[src/rtl/branch_resolver.sv]
// Branch resolver: in-order FIFO of in-flight conditional branches, speculative GHR owner,
// predictor feedback and mispredict recovery. Optional counters: BRANCH_RESOLVER_STATS_EN.
module branch_resolver #(
    parameter int ADDR_WIDTH = 32,
    parameter int GHR_LEN    = 8,
    parameter int DEPTH      = 4
) (
    input  logic                  clk,
    input  logic                  rst,
    input  logic                  i_dec_valid,
    input  logic [ADDR_WIDTH-1:0] i_dec_pc,
    input  logic                  i_dec_prediction,
    output logic                  o_full,
    output logic [GHR_LEN-1:0]    o_ghr,
    input  logic                  i_ex_valid,
    input  logic                  i_ex_outcome,
    output logic                  o_fb_valid,
    output logic [ADDR_WIDTH-1:0] o_fb_pc,
    output logic                  o_fb_prediction,
    output logic                  o_fb_outcome,
    output logic                  o_mispredict,
    output logic                  o_err,
    output logic [31:0]           o_stat_branches,
    output logic [31:0]           o_stat_mispredicts
);

    localparam int PTR_W = $clog2(DEPTH);
    localparam int CNT_W = PTR_W + 1;
    localparam logic [CNT_W-1:0] DEPTH_C = CNT_W'(DEPTH);

    logic [ADDR_WIDTH-1:0] pc_mem_r   [DEPTH];
    logic                  pred_mem_r [DEPTH];
    logic [GHR_LEN-1:0]    snap_mem_r [DEPTH];

    logic [PTR_W-1:0]      wr_ptr_r;
    logic [PTR_W-1:0]      rd_ptr_r;
    logic [CNT_W-1:0]      count_r;
    logic [GHR_LEN-1:0]    ghr_r;
    logic                  fb_valid_r;
    logic [ADDR_WIDTH-1:0] fb_pc_r;
    logic                  fb_pred_r;
    logic                  fb_outcome_r;
    logic                  mispredict_r;
    logic                  err_r;

    logic                  full_s;
    logic                  empty_s;
    logic                  resolve_s;
    logic                  mispred_s;
    logic                  push_s;
    logic                  proto_err_s;
    logic [ADDR_WIDTH-1:0] head_pc_s;
    logic                  head_pred_s;
    logic [GHR_LEN-1:0]    head_snap_s;
    logic [GHR_LEN-1:0]    ghr_nxt_s;
    logic [CNT_W-1:0]      count_nxt_s;

    // Decode of push/resolve/recovery for this cycle and next GHR/count values.
    always_comb begin
        full_s      = (count_r == DEPTH_C);
        empty_s     = (count_r == {CNT_W{1'b0}});
        head_pc_s   = pc_mem_r[rd_ptr_r];
        head_pred_s = pred_mem_r[rd_ptr_r];
        head_snap_s = snap_mem_r[rd_ptr_r];
        resolve_s   = i_ex_valid & ~empty_s;
        mispred_s   = resolve_s & (head_pred_s != i_ex_outcome);
        // A push while full only fits because a correct resolve frees the head slot.
        push_s      = i_dec_valid & ~mispred_s & (~full_s | resolve_s);
        proto_err_s = (i_dec_valid & full_s & ~i_ex_valid) | (i_ex_valid & empty_s);

        ghr_nxt_s = ghr_r;
        if (mispred_s) begin
            ghr_nxt_s = {head_snap_s[GHR_LEN-2:0], i_ex_outcome};
        end else if (push_s) begin
            ghr_nxt_s = {ghr_r[GHR_LEN-2:0], i_dec_prediction};
        end else begin
            ghr_nxt_s = ghr_r;
        end

        count_nxt_s = count_r;
        if (mispred_s) begin
            count_nxt_s = {CNT_W{1'b0}};
        end else if (push_s && !resolve_s) begin
            count_nxt_s = count_r + CNT_W'(1);
        end else if (resolve_s && !push_s) begin
            count_nxt_s = count_r - CNT_W'(1);
        end else begin
            count_nxt_s = count_r;
        end
    end

    // Entry storage; contents are don't-care until pushed, so no reset.
    always_ff @(posedge clk) begin
        if (push_s) begin
            pc_mem_r[wr_ptr_r]   <= i_dec_pc;
            pred_mem_r[wr_ptr_r] <= i_dec_prediction;
            snap_mem_r[wr_ptr_r] <= ghr_r;
        end
    end

    // Pointers, occupancy and speculative GHR.
    always_ff @(posedge clk or posedge rst) begin
        if (rst) begin
            wr_ptr_r <= {PTR_W{1'b0}};
            rd_ptr_r <= {PTR_W{1'b0}};
            count_r  <= {CNT_W{1'b0}};
            ghr_r    <= {GHR_LEN{1'b0}};
        end else begin
            count_r <= count_nxt_s;
            ghr_r   <= ghr_nxt_s;
            if (mispred_s) begin
                rd_ptr_r <= wr_ptr_r;
            end else begin
                if (resolve_s) begin
                    rd_ptr_r <= rd_ptr_r + PTR_W'(1);
                end
                if (push_s) begin
                    wr_ptr_r <= wr_ptr_r + PTR_W'(1);
                end
            end
        end
    end

    // Registered predictor feedback; payload holds while the strobe is low.
    always_ff @(posedge clk or posedge rst) begin
        if (rst) begin
            fb_valid_r   <= 1'b0;
            fb_pc_r      <= {ADDR_WIDTH{1'b0}};
            fb_pred_r    <= 1'b0;
            fb_outcome_r <= 1'b0;
            mispredict_r <= 1'b0;
        end else begin
            fb_valid_r   <= resolve_s;
            mispredict_r <= mispred_s;
            if (resolve_s) begin
                fb_pc_r      <= head_pc_s;
                fb_pred_r    <= head_pred_s;
                fb_outcome_r <= i_ex_outcome;
            end
        end
    end

    // Sticky protocol-error flag.
    always_ff @(posedge clk or posedge rst) begin
        if (rst) begin
            err_r <= 1'b0;
        end else if (proto_err_s) begin
            err_r <= 1'b1;
        end
    end

`ifdef BRANCH_RESOLVER_STATS_EN
    logic [31:0] stat_br_r;
    logic [31:0] stat_mis_r;

    // Saturating resolve and mispredict counters.
    always_ff @(posedge clk or posedge rst) begin
        if (rst) begin
            stat_br_r  <= 32'h0000_0000;
            stat_mis_r <= 32'h0000_0000;
        end else begin
            if (resolve_s && (stat_br_r != 32'hFFFF_FFFF)) begin
                stat_br_r <= stat_br_r + 32'd1;
            end
            if (mispred_s && (stat_mis_r != 32'hFFFF_FFFF)) begin
                stat_mis_r <= stat_mis_r + 32'd1;
            end
        end
    end

    assign o_stat_branches    = stat_br_r;
    assign o_stat_mispredicts = stat_mis_r;
`else
    assign o_stat_branches    = 32'h0000_0000;
    assign o_stat_mispredicts = 32'h0000_0000;
`endif

    assign o_full          = full_s;
    assign o_ghr           = ghr_r;
    assign o_fb_valid      = fb_valid_r;
    assign o_fb_pc         = fb_pc_r;
    assign o_fb_prediction = fb_pred_r;
    assign o_fb_outcome    = fb_outcome_r;
    assign o_mispredict    = mispredict_r;
    assign o_err           = err_r;

endmodule

[config.mk]
export PLATFORM = ihp-sg13g2
export DESIGN_NAME = branch_resolver
export DESIGN_NICKNAME = d
export VERILOG_FILES = /design/src/rtl/branch_resolver.sv
export SDC_FILE = /design/constraint.sdc
export NUM_CORES = 1
export LEC_CHECK = 0
export BUFFER_PORTS_ARGS = -buffer_cell sg13g2_buf_2
export CAP_MARGIN = 5
export CORE_MARGIN = 20
export CORE_UTILIZATION = 61
export DETAILED_ROUTE_END_ITERATION = 10
export GPL_TIMING_DRIVEN = 0
export MAX_ROUTING_LAYER = Metal4
export PLACE_DENSITY = 0.86
export SLEW_MARGIN = 20
export SYNTH_ARGS = -nofsm -noshare
export SYNTH_HDL_FRONTEND = slang
export SYNTH_SLANG_ARGS = --single-unit
[constraint.sdc]
create_clock -name clk -period 3 [get_ports clk]
set_input_delay 0.45 -clock clk [delete_from_list [all_inputs] [get_ports clk]]
set_output_delay 0.45 -clock clk [all_outputs]
set_load 0.02 [all_outputs]
# Yosys cells after proc, flatten, opt, wreduce, memory -nomap -nowiden
# Memory sizes are Yosys's and may differ from the RTL's. A register that Yosys moved wholly into a read port is not among the register bits.
# Cells that the tools add are included.
[op_classes] n_addsub=4 n_eq_ne=2 n_mux=9 n_bitwise=13 reduce_logical=9
[op_table] cell="8-bit 2-to-1 mux" n=2
[op_table] cell="3-bit 2-to-1 mux" n=3
[op_table] cell="1-bit AND" n=7
[op_table] cell="2-bit by 1-bit adder with 2-bit output (second input constant)" n=2
[op_table] cell="2-bit 2-to-1 mux" n=2
[op_table] cell="1-bit inverter" n=4
[op_table] cell="2-bit nonzero test" n=2
[op_table] cell="3-bit by 1-bit adder with 3-bit output (second input constant)" n=1
[op_table] cell="3-bit == test (second input constant)" n=1
[op_table] cell="3-bit logical NOT" n=1
[op_table] cell="3-bit nonzero test" n=1
[op_table] cell="3-bit by 1-bit subtractor with 3-bit output (second input constant)" n=1
[op_table] cell="1-bit logical AND" n=2
[op_table] cell="1-bit logical NOT" n=2
[op_table] cell="1-bit 2-to-1 mux" n=2
[op_table] cell="1-bit OR" n=2
[op_table] cell="2-bit AND reduction" n=1
[op_table] cell="1-bit inequality test" n=1
[word_totals] reg_bits=20 mem_bits_rw=164 output_inout_bits=110 word_cells=49 mem_count=3
[memory_table] name="pc_mem_r" depth=4 width=32 rd=1 rd_clocked_by_memory_dff=1 wr=1 line="31" text="logic [ADDR_WIDTH-1:0] pc_mem_r [DEPTH];"
[memory_table] name="snap_mem_r" depth=4 width=8 rd=1 rd_clocked_by_memory_dff=0 wr=1 line="33" text="logic [GHR_LEN-1:0] snap_mem_r [DEPTH];"
[memory_table] name="pred_mem_r" depth=4 width=1 rd=1 rd_clocked_by_memory_dff=0 wr=1 line="32" text="logic pred_mem_r [DEPTH];"

# Depth between registers and ports, before layout
# Gate-level depths: netlist of the first run.
[depth] word_depth=12 depth_mapped=10 ltp_nobuf=6

# Worst setup path before layout of the first run
# OpenSTA, ideal clock, no wires.
[synth_path] path_kind="input-to-reg" start="input port i_ex_outcome" end="memory snap_mem_r[0][0]" arrival_time_ns=1.466 setup_slack_ns=1.411 stages=7 path_buffers=3 cell_sequence="buf_1 -> xor2_1 -> and2_1 -> buf_8 -> nor4_2 -> buf_8 -> mux2_1"
[synth_between] elab_chain_cells=7
[synth_rtl] element="start: declaration" line="16" text="input logic i_ex_outcome,"
[synth_rtl] element="1-bit inequality test" line="66" text="mispred_s = resolve_s & (head_pred_s != i_ex_outcome);"
[synth_rtl] element="1-bit AND" line="66"
[synth_rtl] element="1-bit inverter (no source line)"
[synth_rtl] element="1-bit AND (2 in series)" line="68" text="push_s = i_dec_valid & ~mispred_s & (~full_s | resolve_s);"
[synth_rtl] element="1-bit 2-to-1 mux" line="94" text="if (push_s) begin"
[synth_rtl] element="1-bit 2-to-1 mux (not written as such)" line="97" text="snap_mem_r[wr_ptr_r] <= ghr_r;"
[synth_rtl] element="end: declaration" line="33"
# No other way between the ends.

# Worst setup path in the final report of the first run
[layout_path] start="register rd_ptr_r[0]" end="memory pc_mem_r[0][2]"
[layout_between] elab_chain_cells=8
[layout_rtl] element="start: declaration" line="36" text="logic [PTR_W-1:0] rd_ptr_r;"
[layout_rtl] element="start signal: assignment" line="105" text="rd_ptr_r <= {PTR_W{1'b0}};"
[layout_rtl] element="start signal: assignment" line="112" text="rd_ptr_r <= wr_ptr_r;"
[layout_rtl] element="start signal: assignment" line="115" text="rd_ptr_r <= rd_ptr_r + PTR_W'(1);"
[layout_rtl] element="memory 4 x 1 bit"
[layout_rtl] element="1-bit inequality test" line="66"
[layout_rtl] element="1-bit AND" line="66"
[layout_rtl] element="1-bit inverter (no source line)"
[layout_rtl] element="1-bit AND (2 in series)" line="68"
[layout_rtl] element="1-bit 2-to-1 mux" line="94"
[layout_rtl] element="1-bit 2-to-1 mux (not written as such)" line="95" text="pc_mem_r[wr_ptr_r] <= i_dec_pc;"
[layout_rtl] element="end: declaration" line="31"
# No other way between the ends.

==> results of run 1 <==
[where the power goes]
| group | internal [µW] | switching [µW] |
|---|---|---|
| clock | 1470 | 786 |
| combinational | 2060 | 1280 |
| sequential | 5790 | 530 |
| total | 9330 | 2590 |
[how the worst max path moves through the flow]
stage	from	endpoint	slack (ps)	depth (start not counted)
4_1_cts	rd_ptr_r[0]$_DFFE_PP0P_	pc_mem_r[0][0]$_DFFE_PP_	660	10
6_report	rd_ptr_r[0]$_DFFE_PP0P_	pc_mem_r[0][2]$_DFFE_PP_	670	10
3_5_place_dp	i_ex_valid	pc_mem_r[0][2]$_DFFE_PP_	660	11
5_1_grt	rd_ptr_r[1]$_DFFE_PP0P_	pc_mem_r[0][0]$_DFFE_PP_	560	10
2_1_floorplan	i_ex_outcome	snap_mem_r[0][0]$_DFFE_PP_	1410	7
3_3_place_gp	rst	o_fb_pc[2]$_DFFE_PP0P_	820	2
[critical path: cells and delay by family (launching register included)]
family        cells  cell delay (ps)
simple gates      2              520
flops             1              210
buf+inv           5              820
mux               2              500
xor+xnor          1              150
[routing by layer]
layer	routed length, µm	GRT usage
Metal5	0	-
Metal4	158	0
Metal3	13600	0.154
Metal2	16600	0.229
[stage by stage]
stage	cell area (µm²)	utilization	setup slack, ps	instances
floorplan	18900	-	1410	841
global placement	19700	0.721	823	923
detailed placement	20000	0.731	661	962
CTS	21400	0.783	663	996
global route	21400	0.783	557	996
finish	21400	0.783	675	996
[cells in the mapped netlist, types with 3 or more instances]
master / number / area share
buf_1: 81 / 0.034
buf_8: 17 / 0.023
dfrbpq_1: 212 / 0.60
inv_1: 7 / 0.0022
mux2_1: 209 / 0.22
mux4_1: 40 / 0.088
nand2_1: 5 / 0.0021
nand2b_1: 3 / 0.0016
nor2_1: 6 / 0.0025
nor3_1: 3 / 0.0016
nor4_2: 4 / 0.0050
o21ai_1: 6 / 0.0031
xnor2_1: 3 / 0.0025
xor2_1: 4 / 0.0033
[area by class of cell]
cell class,count,area [µm²]
sequential,212,10400
fill,1003,5940
multi-input combinational,296,5830
tie,224,1630
clock buffer,33,1390
buffer,101,1060
timing repair buffer,121,1030
inverter,8,45.4
clock inverter,1,10.9
[logic make-up after synthesis]
family	Yosys count
xor gates and xnor gates	7
muxes	249
buffers and inverters	109
AOI/OAI and AO/OA	10
and+or+nand+nor	30
other	2
DFF	212
[registers in the layout, summed over array words and instances, names as in the netlist, 2 cells and up]
signal      flops
rd_ptr_r        2
pred_mem_r      4
pc_mem_r      128
o_ghr           8
wr_ptr_r        2
snap_mem_r     28
count_r         3
o_fb_pc        32
==> metrics.txt, run 1 <==
# TYPE chip_impl_metric gauge
chip_impl_info{name="status",value="finished clean"} 1
chip_impl_metric{name="drt-total-wl",unit="mm"} 30.4
chip_impl_metric{name="syn2layout_area_growth",unit="%"} 23.3
chip_impl_metric{name="cellLeakagePower",unit="µW"} 0.545
chip_impl_metric{name="nNetsFinal",unit=""} 1034
chip_impl_info{name="holdPathEnd",value="o_err$_DFFE_PP0P_"} 1
chip_impl_metric{name="ys_ff_latch",unit=""} 212
chip_impl_metric{name="chipHeight",unit="µm"} 209
chip_impl_metric{name="floorplan.die_area",unit="µm²"} 43500
chip_impl_metric{name="clock_buffer_depth",unit=""} 3
chip_impl_info{name="grt_setup_unrepaired",value="no"} 1
chip_impl_metric{name="gpl.final_weighted_congestion",unit=""} 0.701
chip_impl_metric{name="crit_arrival",unit="ps"} 2510
chip_impl_metric{name="drcViolationCount",unit=""} 0
chip_impl_metric{name="routed-via-count",unit=""} 5416
chip_impl_metric{name="worst_ir_drop_vdd",unit="mV"} 4.52
chip_impl_metric{name="final.hold.worst_slack",unit="ps"} 298
chip_impl_metric{name="crit_path_max_fanout",unit=""} 8
chip_impl_info{name="critPathKind",value="reg2reg"} 1
chip_impl_metric{name="register_area_share_after_synthesis",unit=""} 0.599
chip_impl_metric{name="worst_slew_pin_slew",unit="ps"} 473
chip_impl_metric{name="fmax",unit="MHz"} 430
chip_impl_metric{name="fin_crit_sh",unit=""} 0.775
chip_impl_info{name="crit-reg2reg-capture",value="pc_mem_r[0][2]$_DFFE_PP_"} 1
chip_impl_info{name="cpMaxStageDelayCell",value="nor4_2"} 1
chip_impl_metric{name="place.detailed.hpwl",unit="mm"} 22.9
chip_impl_metric{name="minimum_clock_period_after_layout",unit="ps"} 2330
chip_impl_metric{name="worst_ep_required_time",unit="ps"} 3180
chip_impl_metric{name="synthMuxAreaShare",unit=""} 0.307
chip_impl_metric{name="core_area",unit="µm²"} 27300
chip_impl_metric{name="chipWidth",unit="µm"} 209
chip_impl_metric{name="tapcells_inserted",unit=""} 0
chip_impl_metric{name="detail_route.wl_per_cell",unit="µm"} 30.5
chip_impl_metric{name="syn_area_per_cell",unit="µm²"} 28.0
chip_impl_metric{name="antenna_found_initial",unit=""} 0
chip_impl_info{name="critical_path.reg2reg.startpoint",value="rd_ptr_r[0]$_DFFE_PP0P_"} 1
chip_impl_info{name="top_flip_flop_cell_by_instance_count_after_synthesis",value="dfrbpq_1"} 1
chip_impl_info{name="layout.cells.most_common_list",value="dfrbpq_1, mux2_1, tiehi"} 1
chip_impl_metric{name="cts_repair_resize_count",unit=""} 0
chip_impl_info{name="worstHoldStart",value="o_err$_DFFE_PP0P_"} 1
chip_impl_metric{name="ioPinCount",unit=""} 148
chip_impl_metric{name="finalPower",unit="µW"} 11900
chip_impl_metric{name="finalHoldViolations",unit=""} 0
chip_impl_metric{name="synthesis.area",unit="µm²"} 17300
chip_impl_metric{name="setup-violations-final",unit=""} 0
chip_impl_metric{name="setup.reg_to_reg.worst_slack",unit="ps"} 670
chip_impl_metric{name="first_iter_violations",unit=""} 202
chip_impl_metric{name="postCtsHoldBufs",unit=""} 0
chip_impl_info{name="crit_chain",value="buf_16, mux4_1, xor2_1, and2_1, buf_8, buf_1, nor4_2, buf_8, buf_1, mux2_1"} 1
chip_impl_metric{name="cell_count_after_synthesis",unit=""} 619
chip_impl_info{name="tritoncts_clock_tree",value="built"} 1
chip_impl_info{name="hold_path_class",value="reg2reg"} 1
chip_impl_metric{name="io_buffer_count",unit=""} 82
chip_impl_metric{name="worst_clock_skew",unit="ps"} 4.32
chip_impl_metric{name="clock_sinks",unit=""} 212
chip_impl_metric{name="ys_types",unit=""} 30
chip_impl_metric{name="floorplan.rows",unit=""} 43
chip_impl_metric{name="critical_path.max_stage_delay",unit="ps"} 390
chip_impl_metric{name="timing.hold.worst_path_depth",unit=""} 2
chip_impl_info{name="worstSetupEndpointType",value="flip-flop"} 1
chip_impl_info{name="setup.worst_path.start_class",value="flip-flop"} 1
chip_impl_metric{name="slew_viol_final",unit=""} 0
chip_impl_metric{name="start_util",unit=""} 0.635
chip_impl_metric{name="post-cts-setup-buffer-count",unit=""} 0
chip_impl_metric{name="grt_use_total",unit=""} 0.130
chip_impl_metric{name="max_cap_viol_count",unit=""} 0
chip_impl_metric{name="cts-buffers-inserted",unit=""} 32
chip_impl_metric{name="tns",unit="ps"} 0
chip_impl_metric{name="pre_antenna_drt_iters",unit=""} 4
chip_impl_metric{name="pwrdens",unit="nW/µm²"} 558
chip_impl_metric{name="max_slew_margin",unit=""} 0.811
chip_impl_metric{name="grt_pass1_vias",unit=""} 6218
chip_impl_metric{name="wire_length_of_the_first_global_routing_pass",unit="mm"} 46.3
chip_impl_metric{name="synthesized_area_fraction_occupied_by_xor_and_xnor_cells",unit=""} 0.00586
chip_impl_info{name="synth_comb_area_leader",value="multiplexers"} 1
chip_impl_metric{name="grt_overflow_total",unit=""} 0
chip_impl_metric{name="clkSlewWorstSetupHoldPaths",unit="ps"} 30
chip_impl_metric{name="insertedDiodeCount",unit=""} 0
chip_impl_metric{name="simple_gate_share_of_the_synthesized_area",unit=""} 0.0181
chip_impl_metric{name="worst_reg2reg_path_depth",unit=""} 10
chip_impl_metric{name="final_antenna_net_count",unit=""} 0
chip_impl_metric{name="synthesis.yosys.warnings",unit=""} 1
chip_impl_info{name="final_common_cell",value="dfrbpq_1"} 1
chip_impl_metric{name="avg_vias_per_cell",unit=""} 5.44
chip_impl_metric{name="number_of_max_fanout_violations_in_the_final_report",unit=""} 0
chip_impl_metric{name="pin_count_of_the_biggest_net_entering_global_routing",unit=""} 9
chip_impl_metric{name="worst_skew_pair.late_latency",unit="ps"} 300
chip_impl_metric{name="cts_htree_levels",unit=""} 2
chip_impl_metric{name="synth-compound-area-share",unit=""} 0.00565
chip_impl_info{name="cell_at_the_root_of_the_clock_tree",value="buf_8"} 1
chip_impl_metric{name="drive_above_1_share",unit=""} 0.142
Note: power is estimated with default switching activity, not from simulation.
==> run 2: changes to the inputs <==
--- a/config.mk
+++ b/config.mk
@@ -8,11 +8,11 @@
 export BUFFER_PORTS_ARGS = -buffer_cell sg13g2_buf_2
 export CAP_MARGIN = 5
 export CORE_MARGIN = 20
-export CORE_UTILIZATION = 61
+export CORE_UTILIZATION = 57
 export DETAILED_ROUTE_END_ITERATION = 10
 export GPL_TIMING_DRIVEN = 0
 export MAX_ROUTING_LAYER = Metal4
-export PLACE_DENSITY = 0.86
+export PLACE_DENSITY = 0.81
 export SLEW_MARGIN = 20
 export SYNTH_ARGS = -nofsm -noshare
 export SYNTH_HDL_FRONTEND = slang
==> constraint.sdc (replaced) <==
create_clock -name clk -period 2.15 [get_ports clk]
set_input_delay 0.3225 -clock clk [delete_from_list [all_inputs] [get_ports clk]]
set_output_delay 0.3225 -clock clk [all_outputs]
set_load 0.02 [all_outputs]
==> run 2 against run 1 <==
  * Via count is 0.90% lower
  * Sequential share of layout area is 0.25 points lower
  * Power is 40% higher
  * Non-clock buffer count is 6 higher
  * Count of clock-buffer cells in the layout stayed put
  * Sequential cell count stayed put
  * Global-route usage is 0.67 points lower
  * Combinational power is 40% higher
  * Wire length is 0.37% lower
  * Die area is 5.7% higher
  * Worst setup slack worse by 540 ps
==> metrics.txt, run 2 (synthesis results as in run 1) <==
# TYPE chip_impl_metric gauge
chip_impl_info{name="status",value="finished clean"} 1
chip_impl_metric{name="drt-total-wl",unit="mm"} 30.3
chip_impl_metric{name="fin_crit_sh",unit=""} 0.936
chip_impl_metric{name="io_buffer_count",unit=""} 82
chip_impl_metric{name="comb_power_share",unit=""} 0.281
chip_impl_metric{name="fmax",unit="MHz"} 497
chip_impl_metric{name="final_core_util",unit=""} 0.727
chip_impl_info{name="grt_setup_unrepaired",value="no"} 1
chip_impl_metric{name="total_switching_power",unit="µW"} 3590
chip_impl_metric{name="first_iter_violations",unit=""} 160
chip_impl_metric{name="syn2layout_area_growth",unit="%"} 23.9
chip_impl_metric{name="cts_htree_levels",unit=""} 2
chip_impl_metric{name="drcViolationCount",unit=""} 0
chip_impl_metric{name="chipHeight",unit="µm"} 214
chip_impl_metric{name="final_antenna_net_count",unit=""} 0
chip_impl_metric{name="cts-buffers-inserted",unit=""} 32
chip_impl_metric{name="crit_path_max_fanout",unit=""} 8
chip_impl_metric{name="final.hold.worst_slack",unit="ps"} 237
chip_impl_metric{name="detail_route.wl_per_cell",unit="µm"} 30.2
chip_impl_metric{name="number_of_flip_flops_in_the_largest_register",unit=""} 128
chip_impl_metric{name="core_area",unit="µm²"} 29600
chip_impl_metric{name="routed-via-count",unit=""} 5367
chip_impl_metric{name="antenna_found_initial",unit=""} 0
chip_impl_info{name="setup.worst_path.start_class",value="flip-flop"} 1
chip_impl_metric{name="start_util",unit=""} 0.586
chip_impl_metric{name="pin_count_of_the_biggest_net_entering_global_routing",unit=""} 9
chip_impl_metric{name="finalHoldViolations",unit=""} 0
chip_impl_metric{name="setup-violations-final",unit=""} 0
chip_impl_metric{name="worst_ir_drop_vdd",unit="mV"} 4.36
chip_impl_metric{name="final.setup.worst_slack",unit="ps"} 139
chip_impl_metric{name="pwrdens",unit="nW/µm²"} 775
chip_impl_metric{name="gpl.final_weighted_congestion",unit=""} 0.724
chip_impl_metric{name="final.fill_count",unit=""} 1151
chip_impl_metric{name="number_of_max_fanout_violations_in_the_final_report",unit=""} 0
chip_impl_metric{name="cellLeakagePower",unit="µW"} 0.684
chip_impl_metric{name="slew_viol_final",unit=""} 0
chip_impl_metric{name="share_of_total_power_consumed_by_net_switching",unit=""} 0.216
chip_impl_metric{name="clkSlewWorstSetupHoldPaths",unit="ps"} 30
chip_impl_metric{name="worst_clock_skew",unit="ps"} 6.03
chip_impl_info{name="critPathKind",value="reg2reg"} 1
chip_impl_metric{name="avg_vias_per_cell",unit=""} 5.36
chip_impl_metric{name="pwr-share-seq",unit=""} 0.530
chip_impl_metric{name="minimum_clock_period_after_layout",unit="ps"} 2010
chip_impl_metric{name="nNetsFinal",unit=""} 1040
chip_impl_metric{name="max_slew_margin",unit=""} 0.818
chip_impl_metric{name="worst_slew_pin_slew",unit="ps"} 456
chip_impl_metric{name="drive_above_1_share",unit=""} 0.163
chip_impl_metric{name="chipWidth",unit="µm"} 214
chip_impl_metric{name="max_cap_viol_count",unit=""} 0
chip_impl_metric{name="grt_overflow_total",unit=""} 0
chip_impl_metric{name="tapcells_inserted",unit=""} 0
chip_impl_metric{name="pre_antenna_drt_iters",unit=""} 4
chip_impl_metric{name="power.share.clock",unit=""} 0.189
chip_impl_info{name="tritoncts_clock_tree",value="built"} 1
chip_impl_metric{name="insertedDiodeCount",unit=""} 0
chip_impl_metric{name="worst_ep_required_time",unit="ps"} 2330
chip_impl_info{name="cell_at_the_root_of_the_clock_tree",value="buf_8"} 1
chip_impl_info{name="registers.top_by_ff_count",value="pc_mem_r"} 1
chip_impl_metric{name="clock_buffer_depth",unit=""} 3
chip_impl_metric{name="wire_length_of_the_first_global_routing_pass",unit="mm"} 46.2
chip_impl_metric{name="ioPinCount",unit=""} 148
chip_impl_info{name="layout.cells.most_common_list",value="dfrbpq_1, mux2_1, tiehi"} 1
chip_impl_metric{name="floorplan.rows",unit=""} 45
chip_impl_info{name="worstSetupEndpointType",value="flip-flop"} 1
chip_impl_metric{name="clock_sinks",unit=""} 212
chip_impl_info{name="final_common_cell",value="dfrbpq_1"} 1
chip_impl_metric{name="crit_arrival",unit="ps"} 2190
chip_impl_metric{name="place.detailed.hpwl",unit="mm"} 23.1
chip_impl_metric{name="floorplan.die_area",unit="µm²"} 46000
chip_impl_metric{name="grt_pass1_vias",unit=""} 6212
chip_impl_metric{name="worst_skew_pair.late_latency",unit="ps"} 300
chip_impl_metric{name="postCtsHoldBufs",unit=""} 0
chip_impl_metric{name="pre_cts_ws",unit="ps"} -114
chip_impl_info{name="hold_path_class",value="in2reg"} 1
chip_impl_metric{name="p_int",unit="µW"} 13000
chip_impl_metric{name="grt_use_total",unit=""} 0.123
==> run 2: layout make-up <==
type / instances / area, µm² / share of cell area
sequential: 212 / 10400 / 0.483
timing repair buffer: 127 / 1140 / 0.0530
inverter: 8 / 45.4 / 0.00211
multi-input combinational: 296 / 5830 / 0.271
tie: 224 / 1630 / 0.0757
clock inverter: 1 / 10.9 / 0.000507
clock buffer: 33 / 1390 / 0.0646
buffer: 101 / 1060 / 0.0492
==> run 2: final timing paths <==
path	startpoint	end	slack, ps	cells past startpoint
min	i_dec_pc[21]	pc_mem_r[3][21]$_DFFE_PP_	240	2
max	rd_ptr_r[0]$_DFFE_PP0P_	snap_mem_r[0][6]$_DFFE_PP_	140	11
min reg2reg	o_err$_DFFE_PP0P_	o_err$_DFFE_PP0P_	290	2
min in group asynchronous	rst	o_ghr[6]$_DFFE_PP0P_	520	3
max reg2reg	rd_ptr_r[0]$_DFFE_PP0P_	snap_mem_r[0][6]$_DFFE_PP_	140	11
max in group asynchronous	rst	o_ghr[0]$_DFFE_PP0P_	1120	5
==> run 2: repair_timing <==
action,in CTS,in global routing
setup endpoints to repair,128,127
gates resized for setup,0,16
setup buffers,6,0
pin swaps,4,0
==> run 2: per-layer routing <==
layer,wire (µm),part of all wire,vias to the layer above,global-route usage
Metal1,-,-,2926,-
Metal2,15600,0.51,2362,0.209
Metal3,14100,0.47,79,0.150
Metal4,599,0.020,0,0.00350
Metal5,0,0,-,-
==> run 2: power by group through the flow <==
stage | registers (µW) | logic [µW] | clock network (µW)
floorplan | 8820 | 3410 | 0
global placement | 8830 | 4450 | 0
detailed placement | 8870 | 4640 | 0
CTS | 8840 | 4710 | 3170
global route | 8980 | 5040 | 3320
finish | 8810 | 4680 | 3150
==> run 2: critical path: stages (launching register included) <==
cell and delay [ps]:
dfrbpq_1 210, buf_16 100, mux4_1 260, xor2_1 140
and2_1 120, buf_8 80, buf_1 170, nor4_2 220
buf_8 130, buf_8 80, buf_2 180, mux2_1 200
==> run 2: metrics by stage <==
step / cell area (µm²) / power (µW) / std cells / setup TNS [ps]
detailed placement: 20000 / 13500 / 962 / -9700
global placement: 19700 / 13300 / 923 / 0
CTS: 21500 / 16700 / 1002 / 0
finish: 21500 / 16600 / 1002 / 0
floorplan: 18900 / 12200 / 841 / 0
global route: 21500 / 17300 / 1002 / 0
==> run 3: changes to the inputs <==
--- a/config.mk
+++ b/config.mk
@@ -8,11 +8,11 @@
 export BUFFER_PORTS_ARGS = -buffer_cell sg13g2_buf_2
 export CAP_MARGIN = 5
 export CORE_MARGIN = 20
-export CORE_UTILIZATION = 57
+export CORE_UTILIZATION = 42
 export DETAILED_ROUTE_END_ITERATION = 10
 export GPL_TIMING_DRIVEN = 0
 export MAX_ROUTING_LAYER = Metal4
-export PLACE_DENSITY = 0.81
+export PLACE_DENSITY = 0.62
 export SLEW_MARGIN = 20
 export SYNTH_ARGS = -nofsm -noshare
 export SYNTH_HDL_FRONTEND = slang
==> run 3 against run 2 <==
  * Register-to-register slack improved by 20 ps
  * Non-clock buffer count up 3
  * Clock power barely moved
  * Power hardly changed
  * Die area grew 29%
  * Fmax rose by 1.1%
  * Via count fell by 1.8%
  * Critical path type unchanged
  * Combinational power about the same
  * Sequential share of layout area is essentially flat
  * Count of clock-buffer cells in the layout unchanged
==> metrics.txt, run 3 (synthesis results as in run 1) <==
# TYPE chip_impl_metric gauge
chip_impl_info{name="status",value="finished clean"} 1
chip_impl_metric{name="fin_crit_sh",unit=""} 0.925
chip_impl_metric{name="grt_overflow_total",unit=""} 0
chip_impl_metric{name="pre_antenna_drt_iters",unit=""} 4
chip_impl_metric{name="power.share.clock",unit=""} 0.191
chip_impl_metric{name="first_iter_violations",unit=""} 142
chip_impl_info{name="worstHoldStart",value="i_dec_pc[4]"} 1
chip_impl_metric{name="dr_wl_metal3",unit="mm"} 14.2
chip_impl_metric{name="number_of_max_fanout_violations_in_the_final_report",unit=""} 0
chip_impl_info{name="registers.top_by_ff_count",value="pc_mem_r"} 1
chip_impl_metric{name="drive_above_1_share",unit=""} 0.163
chip_impl_metric{name="clock_buffer_depth",unit=""} 3
chip_impl_metric{name="floorplan.rows",unit=""} 53
chip_impl_metric{name="clock_sinks",unit=""} 212
chip_impl_metric{name="share_of_total_power_consumed_by_net_switching",unit=""} 0.216
chip_impl_metric{name="setup.reg_to_reg.worst_slack",unit="ps"} 160
chip_impl_metric{name="slew_viol_final",unit=""} 0
chip_impl_metric{name="pwrdens",unit="nW/µm²"} 774
chip_impl_metric{name="worst_slew_pin_slew",unit="ps"} 485
chip_impl_metric{name="detail_route.wl_per_cell",unit="µm"} 30.4
chip_impl_metric{name="nNetsFinal",unit=""} 1043
chip_impl_metric{name="drt-total-wl",unit="mm"} 30.5
chip_impl_metric{name="floorplan.die_area",unit="µm²"} 59100
chip_impl_metric{name="start_util",unit=""} 0.427
chip_impl_metric{name="worst_ep_required_time",unit="ps"} 2330
chip_impl_metric{name="drcViolationCount",unit=""} 0
chip_impl_metric{name="cellLeakagePower",unit="µW"} 1.35
chip_impl_metric{name="core_area",unit="µm²"} 40600
chip_impl_info{name="setup.worst_path.start_class",value="flip-flop"} 1
chip_impl_metric{name="worst_ir_drop_vdd",unit="mV"} 13.0
chip_impl_metric{name="finalHoldViolations",unit=""} 0
chip_impl_metric{name="dr_wl_metal4",unit="µm"} 140
chip_impl_metric{name="final.hold.worst_slack",unit="ps"} 239
chip_impl_metric{name="crit_path_max_fanout",unit=""} 8
chip_impl_info{name="layout.cells.most_common_list",value="dfrbpq_1, mux2_1, tiehi"} 1
chip_impl_metric{name="tns",unit="ps"} 0
chip_impl_metric{name="crit_buf_inv",unit=""} 6
chip_impl_metric{name="fin_cells",unit=""} 1005
chip_impl_info{name="grt_setup_unrepaired",value="no"} 1
chip_impl_metric{name="cts-buffers-inserted",unit=""} 32
chip_impl_metric{name="chipHeight",unit="µm"} 243
chip_impl_metric{name="detail_route.wirelength.metal2",unit="mm"} 16.2
chip_impl_metric{name="final_antenna_net_count",unit=""} 0
chip_impl_metric{name="max_slew_margin",unit=""} 0.806
chip_impl_metric{name="chipWidth",unit="µm"} 243
chip_impl_metric{name="minimum_clock_period_after_layout",unit="ps"} 1990
chip_impl_metric{name="routed-via-count",unit=""} 5268
chip_impl_info{name="critical_path.reg2reg.startpoint",value="rd_ptr_r[0]$_DFFE_PP0P_"} 1
chip_impl_info{name="holdPathEnd",value="pc_mem_r[1][4]$_DFFE_PP_"} 1
chip_impl_metric{name="max_cap_viol_count",unit=""} 0
chip_impl_metric{name="cts_htree_levels",unit=""} 2
chip_impl_metric{name="number_of_flip_flops_in_the_largest_register",unit=""} 128
chip_impl_info{name="critPathKind",value="reg2reg"} 1
chip_impl_metric{name="worst_reg2reg_path_depth",unit=""} 11
chip_impl_metric{name="grt_use_total",unit=""} 0.0935
chip_impl_info{name="worst_path_most_repeated_cell",value="buf_2"} 1
chip_impl_metric{name="total_switching_power",unit="µW"} 3590
chip_impl_metric{name="setup-violations-final",unit=""} 0
chip_impl_metric{name="comb_power_share",unit=""} 0.281
chip_impl_info{name="cpMaxStageDelayCell",value="mux4_1"} 1
chip_impl_metric{name="grt_pass1_vias",unit=""} 5879
chip_impl_metric{name="p_int",unit="µW"} 13000
chip_impl_metric{name="antenna_found_initial",unit=""} 0
chip_impl_info{name="crit_chain",value="buf_16, mux4_1, xor2_1, and2_1, buf_8, buf_2, nor4_2, buf_2, buf_8, buf_2, mux2_1"} 1
chip_impl_metric{name="syn2layout_area_growth",unit="%"} 23.9
chip_impl_info{name="tritoncts_clock_tree",value="built"} 1
chip_impl_metric{name="clkSlewWorstSetupHoldPaths",unit="ps"} 30
chip_impl_info{name="hold_path_class",value="in2reg"} 1
chip_impl_metric{name="place.detailed.instances",unit=""} 963
chip_impl_metric{name="wire_length_of_the_first_global_routing_pass",unit="mm"} 44.9
chip_impl_metric{name="critical_path.max_stage_delay",unit="ps"} 270
chip_impl_metric{name="ioPinCount",unit=""} 148
chip_impl_metric{name="worst_clock_skew",unit="ps"} 7.58
chip_impl_metric{name="worst_skew_pair.late_latency",unit="ps"} 300
chip_impl_metric{name="avg_vias_per_cell",unit=""} 5.24
chip_impl_metric{name="place.detailed.hpwl",unit="mm"} 23.1
chip_impl_metric{name="pwr-share-seq",unit=""} 0.528
chip_impl_metric{name="io_buffer_count",unit=""} 82
chip_impl_info{name="cell_at_the_root_of_the_clock_tree",value="buf_8"} 1
chip_impl_metric{name="crit_arrival",unit="ps"} 2170
chip_impl_metric{name="timing.hold.worst_path_depth",unit=""} 2
chip_impl_metric{name="gpl.final_weighted_congestion",unit=""} 0.596
chip_impl_metric{name="fmax",unit="MHz"} 503
chip_impl_metric{name="finalPower",unit="µW"} 16600
chip_impl_info{name="critPathTopFamily",value="buffers and inverters"} 1
chip_impl_info{name="crit-reg2reg-capture",value="pc_mem_r[0][25]$_DFFE_PP_"} 1
chip_impl_metric{name="insertedDiodeCount",unit=""} 0
chip_impl_metric{name="tapcells_inserted",unit=""} 0
chip_impl_info{name="final_common_cell",value="dfrbpq_1"} 1
chip_impl_info{name="worstSetupEndpointType",value="flip-flop"} 1
chip_impl_metric{name="pin_count_of_the_biggest_net_entering_global_routing",unit=""} 9
-- run 3: timing repair --
item                                    4_1_cts  5_1_grt
endpoints found under the setup margin      128      120
setup buffers                                 8        0
pin swaps                                     4        0
hold buffers                                  0        0
gates resized for setup                       2       15
-- run 3: power by group through the flow --
stage,Combinational (µW),Clock [µW],Sequential (µW)
after floorplan,3410,0,8820
after global placement,4520,0,8840
after detailed placement,4670,0,8850
after CTS,4720,3220,8810
after global routing,5060,3350,8960
final,4670,3180,8780
-- run 3: worst register-to-register path, stage by stage (launching register included) --
cell and delay (ps):
dfrbpq_1 210, buf_16 100, mux4_1 280, xor2_1 140
and2_1 110, buf_8 80, buf_2 140, nor4_2 170
buf_2 170, buf_8 110, buf_2 170, mux2_1 200
-- run 3: final cells by class --
cell class              instances  area, µm²
fillers                      2135      19100
flip-flops and latches        212      10400
multi-input cells             296       5830
tie cells                     224       1630
clock buffers                  33       1390
repair buffers                130       1130
plain buffers                 101       1060
inverters                       8       45.4
clock inverters                 1       10.9
-- run 3: how the worst max path moves through the flow --
stage                                  from  cells after the start                    endpoint
CTS                 rd_ptr_r[0]$_DFFE_PP0P_                     11   pc_mem_r[0][29]$_DFFE_PP_
global placement                        rst                      2      o_fb_pc[2]$_DFFE_PP0P_
global route        rd_ptr_r[1]$_DFFE_PP0P_                     11   pc_mem_r[0][25]$_DFFE_PP_
detailed placement  rd_ptr_r[0]$_DFFE_PP0P_                     10    pc_mem_r[0][4]$_DFFE_PP_
floorplan           rd_ptr_r[0]$_DFFE_PP0P_                      8  snap_mem_r[0][0]$_DFFE_PP_
finish              rd_ptr_r[0]$_DFFE_PP0P_                     11   pc_mem_r[0][25]$_DFFE_PP_
-- run 3: per-stage QoR --
| step | utilization | worst slack (ps) | cell area [µm²] |
|---|---|---|---|
| CTS | 0.529 | 7.19 | 21400 |
| detailed placement | 0.492 | -206 | 20000 |
| floorplan | - | 592 | 18900 |
| finish | 0.529 | 161 | 21500 |
| global placement | 0.485 | 80.0 | 19700 |
| global route | 0.529 | 18.6 | 21500 |
-- run 3: per-layer routing --
layer | up-vias | GRT usage | share of wire
Metal5 | - | - | 0
Metal4 | 0 | 0 | 0.0046
Metal3 | 24 | 0.115 | 0.46
Metal2 | 2318 | 0.160 | 0.53
Metal1 | 2926 | - | -
